--- src/rtl/acpi_pkg.sv ---
// acpi_pkg: shared CFA encodings, FSM states and fetch-slot constants for the ACPI green interpolator.
package acpi_pkg;

    typedef enum int {PAT_RGGB, PAT_GRBG, PAT_GBRG, PAT_BGGR} pattern_t;

    typedef enum logic [2:0] {S_IDLE, S_ISSUE, S_DRAIN, S_CALC, S_WRITE, S_DONE} state_t;

    localparam logic [3:0] SLOT_C  = 4'd0;
    localparam logic [3:0] SLOT_L2 = 4'd1;
    localparam logic [3:0] SLOT_L1 = 4'd2;
    localparam logic [3:0] SLOT_R1 = 4'd3;
    localparam logic [3:0] SLOT_R2 = 4'd4;
    localparam logic [3:0] SLOT_U2 = 4'd5;
    localparam logic [3:0] SLOT_U1 = 4'd6;
    localparam logic [3:0] SLOT_D1 = 4'd7;
    localparam logic [3:0] SLOT_D2 = 4'd8;

    // Parity of (row^col) that marks a green site.
    function automatic logic green_parity(int pattern);
        return pattern == PAT_RGGB || pattern == PAT_BGGR;
    endfunction

    function automatic int slot_off(logic [3:0] slot, int w);
        case (slot)
            SLOT_L2: return -2;
            SLOT_L1: return -1;
            SLOT_R1: return 1;
            SLOT_R2: return 2;
            SLOT_U2: return -2 * w;
            SLOT_U1: return -w;
            SLOT_D1: return w;
            SLOT_D2: return 2 * w;
            default: return 0;
        endcase
    endfunction

endpackage

--- src/rtl/acpi_green_core.sv ---
// acpi_green_core: combinational gradient-selected ACPI green estimate from a 9-pixel cross, clamped.
module acpi_green_core
    import acpi_pkg::*;
#(
    parameter int DATA_WIDTH = 8
) (
    input  logic [9*DATA_WIDTH-1:0] slots_i,
    output logic [DATA_WIDTH-1:0]   g_o
);

    localparam int W = DATA_WIDTH + 3;
    typedef logic signed [W-1:0] sw_t;

    function automatic sw_t abs_s(sw_t x);
        return x < 0 ? -x : x;
    endfunction

    sw_t v [9];
    sw_t lh, lv, dh, dv, gh, gv, g;

    always_comb begin
        for (int i = 0; i < 9; i++) v[i] = $signed({3'b000, slots_i[i*DATA_WIDTH +: DATA_WIDTH]});
        lh = v[SLOT_C] + v[SLOT_C] - v[SLOT_L2] - v[SLOT_R2];
        lv = v[SLOT_C] + v[SLOT_C] - v[SLOT_U2] - v[SLOT_D2];
        dh = abs_s(v[SLOT_L1] - v[SLOT_R1]) + abs_s(lh);
        dv = abs_s(v[SLOT_U1] - v[SLOT_D1]) + abs_s(lv);
        gh = ((v[SLOT_L1] + v[SLOT_R1]) >>> 1) + (lh >>> 2);
        gv = ((v[SLOT_U1] + v[SLOT_D1]) >>> 1) + (lv >>> 2);
        g  = dh < dv ? gh : dv < dh ? gv : (gh + gv) >>> 1;
        g_o = g < 0 ? '0 : g > sw_t'((1 << DATA_WIDTH) - 1) ? '1 : g[DATA_WIDTH-1:0];
    end

endmodule

--- src/rtl/acpi_green_interp.sv ---
// acpi_green_interp: scans a Bayer frame, fetches a 9-pixel cross at interior R/B sites
// and writes the ACPI green estimate; all other pixels are written through.
module acpi_green_interp
    import acpi_pkg::*;
#(
    parameter int DATA_WIDTH = 8,
    parameter int IMG_W      = 128,
    parameter int IMG_H      = 128,
    parameter int ADDRESS    = $clog2(IMG_W*IMG_H),
    parameter int PATTERN    = 0
) (
    input  logic                  clk,
    input  logic                  rst,
    output logic [ADDRESS-1:0]    bayer_addr,
    output logic                  bayer_req,
    input  logic                  bayer_ready,
    input  logic [DATA_WIDTH-1:0] bayer_data,
    output logic [ADDRESS-1:0]    acpi_addr,
    output logic                  acpi_valid,
    output logic [DATA_WIDTH-1:0] acpi_data,
    output logic                  finish
);

    localparam int RW = $clog2(IMG_H);
    localparam int CW = $clog2(IMG_W);
    localparam logic [RW-1:0] R_LO = RW'(2);
    localparam logic [RW-1:0] R_HI = RW'(IMG_H - 3);
    localparam logic [CW-1:0] C_LO = CW'(2);
    localparam logic [CW-1:0] C_HI = CW'(IMG_W - 3);
    localparam logic [CW-1:0] C_END = CW'(IMG_W - 1);
    localparam logic [ADDRESS-1:0] P_END = ADDRESS'(IMG_W*IMG_H - 1);
    localparam logic GP = green_parity(PATTERN);

    state_t                  state_q, state_d;
    logic [RW-1:0]           row_q, row_d;
    logic [CW-1:0]           col_q, col_d;
    logic [ADDRESS-1:0]      pix_q, pix_d;
    logic [3:0]              idx_q, idx_d;
    logic                    acc_q;
    logic [3:0]              acc_slot_q;
    logic [DATA_WIDTH-1:0]   slot_q [9];
    logic [ADDRESS-1:0]      acpi_addr_q, acpi_addr_d;
    logic                    acpi_valid_q, acpi_valid_d;
    logic [DATA_WIDTH-1:0]   acpi_data_q, acpi_data_d;
    logic [9*DATA_WIDTH-1:0] slots;
    logic [DATA_WIDTH-1:0]   core_g;
    logic                    full, accept;
    logic [3:0]              last_idx;

    assign full = row_q >= R_LO && row_q <= R_HI && col_q >= C_LO && col_q <= C_HI
                  && ((row_q[0] ^ col_q[0]) != GP);
    assign last_idx   = full ? SLOT_D2 : SLOT_C;
    assign bayer_req  = state_q == S_ISSUE;
    assign accept     = bayer_req && bayer_ready;
    // Address tracks idx_q, so it holds steady while a request waits for ready.
    assign bayer_addr = ADDRESS'(int'(pix_q) + slot_off(idx_q, IMG_W));
    assign acpi_addr  = acpi_addr_q;
    assign acpi_valid = acpi_valid_q;
    assign acpi_data  = acpi_data_q;
    assign finish     = state_q == S_DONE;

    always_comb begin
        slots = '0;
        for (int i = 0; i < 9; i++) slots[i*DATA_WIDTH +: DATA_WIDTH] = slot_q[i];
    end

    acpi_green_core #(.DATA_WIDTH(DATA_WIDTH)) u_core (
        .slots_i(slots),
        .g_o    (core_g)
    );

    always_comb begin
        state_d      = state_q;
        row_d        = row_q;
        col_d        = col_q;
        pix_d        = pix_q;
        idx_d        = idx_q;
        acpi_valid_d = 1'b0;
        acpi_addr_d  = acpi_addr_q;
        acpi_data_d  = acpi_data_q;
        case (state_q)
            S_IDLE:  state_d = S_ISSUE;
            S_ISSUE: if (accept) begin
                idx_d   = idx_q == last_idx ? SLOT_C : idx_q + 4'd1;
                state_d = idx_q == last_idx ? S_DRAIN : S_ISSUE;
            end
            S_DRAIN: state_d = S_CALC;
            S_CALC: begin
                state_d      = S_WRITE;
                acpi_valid_d = 1'b1;
                acpi_addr_d  = pix_q;
                acpi_data_d  = full ? core_g : slot_q[SLOT_C];
            end
            S_WRITE: if (pix_q == P_END) state_d = S_DONE;
            else begin
                state_d = S_ISSUE;
                pix_d   = pix_q + ADDRESS'(1);
                col_d   = col_q == C_END ? '0 : col_q + CW'(1);
                row_d   = col_q == C_END ? row_q + RW'(1) : row_q;
            end
            default: state_d = state_q;
        endcase
    end

    always_ff @(posedge clk or posedge rst) begin
        if (rst) begin
            state_q      <= S_IDLE;
            row_q        <= '0;
            col_q        <= '0;
            pix_q        <= '0;
            idx_q        <= SLOT_C;
            acc_q        <= 1'b0;
            acc_slot_q   <= SLOT_C;
            acpi_addr_q  <= '0;
            acpi_valid_q <= 1'b0;
            acpi_data_q  <= '0;
        end else begin
            state_q      <= state_d;
            row_q        <= row_d;
            col_q        <= col_d;
            pix_q        <= pix_d;
            idx_q        <= idx_d;
            acc_q        <= accept;
            acc_slot_q   <= idx_q;
            acpi_addr_q  <= acpi_addr_d;
            acpi_valid_q <= acpi_valid_d;
            acpi_data_q  <= acpi_data_d;
        end
    end

    always_ff @(posedge clk) begin
        if (acc_q) slot_q[acc_slot_q] <= bayer_data;
    end

endmodule

--- config.mk ---
export PLATFORM = asap7
export DESIGN_NAME = acpi_green_interp
export DESIGN_NICKNAME = d
export VERILOG_FILES = /design/src/rtl/acpi_pkg.sv /design/src/rtl/acpi_green_core.sv /design/src/rtl/acpi_green_interp.sv
export SDC_FILE = /design/constraint.sdc
export NUM_CORES = 1
export LEC_CHECK = 0
export BUFFER_PORTS_ARGS = -buffer_cell BUFx3_ASAP7_75t_R
export CORE_MARGIN = 1
export CORE_UTILIZATION = 55
export CORNER = TC
export DETAILED_ROUTE_END_ITERATION = 7
export PLACE_DENSITY = 0.73
export SYNTH_ARGS = -nofsm -noshare
export SYNTH_HDL_FRONTEND = slang
export SYNTH_SLANG_ARGS = --single-unit
--- constraint.sdc ---
# times in ps, capacitances in fF
create_clock -name clk -period 1020 [get_ports clk]
set_input_delay 153 -clock clk [delete_from_list [all_inputs] [get_ports clk]]
set_output_delay 153 -clock clk [all_outputs]
set_load 0.5 [all_outputs]
**After elaboration in Yosys (flattened, before gate mapping)**

Memories as Yosys holds them, arrays and structs flattened.
Cells that the tools add are included.

- Register bits: 63
- Bits in writable memories: 72
- Bits in read-only memories: 512
- Bits of input ports: 11
- Output and inout bits: 39
- Logic and storage cells: 89
- Memories kept: 2

Memory list:

| name | words | bits a word | rd ports | clocked after Yosys merged registers in | wr ports | RTL line | RTL |
|---|---|---|---|---|---|---|---|
| (no name shown) | 16 | 32 | 1 | 0 | 0 | acpi_pkg.sv:24 | `case (slot)` |
| slot_q | 9 | 8 | 9 | 0 | 1 | acpi_green_interp.sv:41 | `logic [DATA_WIDTH-1:0] slot_q [9];` |

- $add $sub $neg: 23
- $lt $le $gt $ge: 12
- Equal/unequal tests: 9
- Mux-type cells: 19
- Bitwise logic cells: 3
- Reduce and logical (&&, ||, !) cells: 11

Operators by type and width:

| operator | count |
|---|---|
| $mux W11 | 6 |
| $add A11 B11 Y11 | 3 |
| $lt A11 B1 Y1 const B | 3 |
| $add A8 B8 Y9 | 3 |
| $mux W8 | 3 |
| $lt A11 B11 Y1 | 2 |
| $neg A11 Y11 | 2 |
| $neg A9 Y11 | 2 |
| $sub A11 B9 Y11 | 2 |
| $add A9 B9 Y10 | 2 |
| $lt A9 B1 Y1 const B | 2 |
| $sub A8 B8 Y9 | 2 |
| $pmux W3 S5 | 1 |
| $add A14 B1 Y14 const B | 1 |
| $add A14 B14 Y14 | 1 |
| $add A7 B1 Y7 const B | 2 |
| $eq A14 B14 Y1 const B | 1 |
| $ge A7 B2 Y1 const B | 2 |
| $le A7 B7 Y1 const B | 2 |
| $gt A11 B9 Y1 const B | 1 |
| $sub A10 B9 Y11 | 1 |
| $sub A9 B8 Y10 | 1 |
| $mux W4 | 2 |
| $eq A7 B7 Y1 const B | 1 |
| 17 further kinds | 29 |

**Longest topological paths before layout**

An unclocked memory read counts as a cell.

- Word-level depth: 14
- Depth in mapped cells: 31
- Gate-level depth less buffers: 27

**Modules after synthesis**

Synthesis repeated with hierarchy kept, for this count alone.

- Cells, all modules: 1557
- Area total of the unflattened synthesis: 193.258 sq um

By module, submodules not included:

| module | times used | cells an instance | area an instance (sq um) | sequential area each (sq um) |
|---|---|---|---|---|
| acpi_green_interp | 1 | 744 | 99.975 | 44.877 |
| acpi_green_core | 1 | 813 | 93.283 | 0.000 |

**Least setup slack after synthesis**

OpenSTA, ideal clock, no wires.

- Path kind: register to register
- From: memory slot_q[0][0]
- To: register acpi_data_q[4] (netlist: acpi_data[4])
- Library setup time: 19.1 ps
- Data arrival time: 938.9 ps
- Required time: 1000.9 ps
- Slack: 62.1 ps
- Stages on the path, launching flop included: 28
- Buffers on the path: 2
- Clock period less this slack: 957.9 ps
- Cell sequence: DFFHQNx1 BUFx3 INVx1 FAx1 FAx1 INVx1 FAx1 INVx1 FAx1 INVx1 FAx1 BUFx2 INVx1 FAx1 FAx1 FAx1 INVx1 FAx1 INVx1 FAx1 FAx1 INVx1 MAJx2 AO21x1 XNOR2x2 AOI221x1 AO211x2 AO31x2

RTL lines:

| what | RTL line | RTL |
|---|---|---|
| start: declaration | acpi_green_interp.sv:41 |  |
| end signal: assignment | acpi_green_interp.sv:127 | `acpi_data_q <= acpi_data_d;` |
| end: declaration | acpi_green_interp.sv:44 | `logic [DATA_WIDTH-1:0] acpi_data_q, acpi_data_d;` |

==> results.py <==
metrics = {
    "sta": {
        "slew_headroom_pct": 31.6,
        "timing.final.crit_share_pct": 96.3,
        "setup_tns_ps": 0,
        "worst_pin_slew_ps": 219,
        "drv_slew": 0,
        "finalClockSkew_ps": 9.88,
        "period_needed_ps": 982,
        "hold_violations": 0,
        "setup_violations": 0,
        "rsz0062_at_grt": "no",
        "max_freq_ghz": 1.02,
    },
    "routing": {
        "drc": 0,
        "wl_um": 3510,
        "drt_iter0_drc": 372,
        "first_pass_iters": 4,
        "antenna_left": 0,
        "wire_per_inst_um": 2.17,
        "viasPerCell": 7.71,
        "vias": 12500,
    },
    "final_layout": {
        "nNetsFinal": 1541,
        "drive_gt1_share_pct": 38.9,
        "num_antenna_cells": 0,
        "final_util_pct": 59.4,
        "seqCellArea_um2": 44.9,
        "multi_input_area_um2": 124,
        "fin_cells": 1621,
        "nFillCells": 1698,
        "syn2layout_area_growth_pct": 7.03,
    },
    "synth": {
        "ys_ff_latch": 135,
        "synth_cell_types": 54,
        "yosysWarnings": 1,
        "ys_seq_area_share_pct": 24.5,
        "yosys.area.top_type": "DFFASRHQNx1",
        "syn_area_um2": 183,
        "synthTopCellsByArea": "DFFASRHQNx1 13%, DFFHQNx1 11%, XNOR2x2 11%, OA21x2 7.1%, NAND2x1 6.4%",
        "synth_top_cell_area_share_pct": 13.1,
        "synthCells": 1401,
        "postSynthAreaPerCell_um2": 0.131,
    },
    "critical_path": {
        "crit_chain": "INVx3 -> FAx1 -> OA22x2 -> OA21x2 -> AO21x1 -> NAND2x1 -> XNOR2x2 -> FAx1 -> INVx1 -> FAx1 -> FAx1 -> MAJx2 -> MAJx2 -> MAJx2 -> AND3x1 -> OR3x1 -> AND3x1 -> OR4x1 -> NAND3x2 -> AND3x1 -> AO211x2 -> AO31x2",
        "endpoint_kind": "flip-flop",
        "required_ps": 1090,
        "arrival_ps": 1052,
        "cp_num_cells": 22,
        "crit_buf_inv": 2,
        "setup.worst_path.class": "flip-flop to flip-flop",
        "path_max_fanout": 14,
        "crit_top_cell": "FAx1",
        "cp-start-kind": "flip-flop",
        "slowest_stage": "FAx1",
        "slowest_delay_ps": 103,
        "reg2reg_depth": 22,
        "r2r_setup_slack_ps": 38,
        "reg2reg_from": "slot_q[0][1]$_DFFE_PP_",
        "path_delay_family": "adder cells",
        "reg2reg_to": "acpi_data[0]$_DFFE_PP0P_",
    },
    "grt": {
        "grt_remaining_overflow": 0,
        "grt_pass1_vias": 11100,
        "gr-usage-all-layers_pct": 10.6,
        "grt_pass1_wl_um": 5610,
        "grt_max_degree": 64,
    },
    "place": {
        "numPlacedInstances": 1583,
        "gp_congestion": 0.590,
        "dpl.hpwl_um": 2820,
        "portBuffers": 49,
    },
    "hold_path": {
        "hold_path.startpoint": "slot_q[4][3]$_DFFE_PP_",
        "hold_depth": 2,
        "hp-class": "flip-flop to flip-flop",
        "holdPathEnd": "slot_q[4][3]$_DFFE_PP_",
    },
    "floorplan": {
        "core-area_um2": 329,
        "die_h_um": 20.2,
        "die-area_um2": 409,
        "ios": 50,
        "die_width_um": 20.2,
        "start_util_pct": 55.5,
        "std_cell_rows": 67,
    },
    "clock_tree": {
        "hold_buffers": 0,
        "cts_tree": "built",
        "htreeDepth": 4,
        "root_buffer": "BUFx4",
        "cts_buffers": 17,
        "clk_latency_ps": 93,
        "clockBufferDepth": 2,
        "clk_pin_slew_worst_paths_ps": 16,
        "clock-sinks": 135,
    },
    "status": {
        "outcome": "finished clean",
    },
    "run": {
        "drv_cap": 0,
    },
}
[worst max path at each step]
stage / start / to / slack, ps
final: slot_q[0][1]$_DFFE_PP_ / acpi_data[0]$_DFFE_PP0P_ / 38
after global routing: slot_q[0][5]$_DFFE_PP_ / acpi_data[0]$_DFFE_PP0P_ / 8
after CTS: slot_q[0][2]$_DFFE_PP_ / acpi_data[6]$_DFFE_PP0P_ / 1
after detailed placement: slot_q[0][2]$_DFFE_PP_ / acpi_data[6]$_DFFE_PP0P_ / -4
after global placement: slot_q[0][2]$_DFFE_PP_ / acpi_data[2]$_DFFE_PP0P_ / 11
after floorplan: slot_q[0][0]$_DFFE_PP_ / acpi_data[4]$_DFFE_PP0P_ / 62
[cells in the final DEF (no fill, tap or decap), drive strengths merged, types with 22 or more instances in the layout]
| master | n |
|---|---|
| AND2 | 49 |
| AND3 | 41 |
| AND4 | 22 |
| AO21 | 57 |
| AO221 | 24 |
| BUF | 90 |
| DFFASRHQN | 63 |
| DFFHQN | 72 |
| FA | 56 |
| INV | 178 |
| MAJ | 42 |
| NAND2 | 135 |
| NOR2 | 24 |
| OA21 | 127 |
| OAI21 | 27 |
| OR2 | 26 |
| OR3 | 71 |
| OR4 | 23 |
| TIEHI | 63 |
| XNOR2 | 124 |
| XOR2 | 44 |
[timing repair]
action | in CTS | in global routing
setup buffers | 0 | 6
pin swaps | 1 | 4
endpoints found under the setup margin | 3 | 8
gates resized for setup | 0 | 1
[worst reg2reg max path, stage delays in order (launching register included)]
cell and delay [ps]:
DFFHQNx1 103, INVx3 24, FAx1 103, OA22x2 56, OA21x2 30, AO21x1 37
NAND2x1 23, XNOR2x2 40, FAx1 23, INVx1 17, FAx1 35, FAx1 36
MAJx2 36, MAJx2 31, MAJx2 37, AND3x1 24, OR3x1 43, AND3x1 23
OR4x1 67, NAND3x2 54, AND3x1 62, AO211x2 38, AO31x2 21
[sequential cells by signal, indices dropped and copies added (netlist names)]
| register | count |
|---|---|
| slot_q | 72 |
| acpi_addr | 14 |
| pix_q | 14 |
| acpi_data | 8 |
| col_q | 7 |
| row_q | 7 |
| acc_slot_q | 4 |
| idx_q | 4 |
| state_q | 3 |
| acc_q | 1 |
| acpi_valid | 1 |
[per-layer routing]
metal  GRT usage, %  vias to the layer above  routed length, um
M1                -                     4711                  -
M4             2.26                       56                348
M3             21.1                      744               1730
M2             26.3                     6989               1380
M5             1.75                        0                 58
M7                0                        -                  0
M6                0                        0                  0
[cell families after synthesis]
kind of cell | synth area share, %
adder cells (fa/ha/maj) | 9.27
AND/OR/NAND/NOR | 21.4
other | 0.0239
XOR/XNOR | 14.8
AO/OA/AOI/OAI | 22.4
buffers and inverters | 7.59
flip-flops | 24.5
[Yosys cell counts (all sizes together)]
library cell and instances:
INV 170, NAND2 135, OA21 127, XNOR2 124, BUF 77, DFFHQN 72, OR3 71, DFFASRHQN 63
AO21 57, FA 56, AND2 49, XOR2 44, MAJ 42, AND3 41, OAI21 27, OR2 26
AO221 24, NOR2 24, OR4 23, AND4 22, OA211 17, AOI21 15, AO31 12, NAND3 10
NOR3 10, AO22 9, AO211 8, OA31 7, AO32 6, AOI221 6, AOI22 6, AOI211 5
AND5 3, AO222 3, OR5 3, OA222 2, OA22 2, OA221 1, OAI22 1, TIEHI 1
[metrics by stage]
step | hold WS, ps | area [um^2] | worst slack [ps]
finish | 66.1 | 196 | 38.2
global route | 67.5 | 196 | 7.60
CTS | 66.3 | 195 | 0.981
detailed placement | 65.8 | 189 | -3.73
global placement | 65.9 | 189 | 11.5
floorplan | 64.3 | 186 | 62.1
[layout make-up]
type / count / area share [%]
multi-input combinational: 1018 / 63.5
clock buffer: 21 / 2.31
tap: 134 / 2.00
tie: 63 / 1.41
inverter: 170 / 3.86
sequential: 135 / 22.9
clock inverter: 11 / 0.924
timing repair buffer: 69 / 3.11
Power is not shown: default switching activity piles up to over one toggle a cycle in this logic, so the estimate is an artifact.
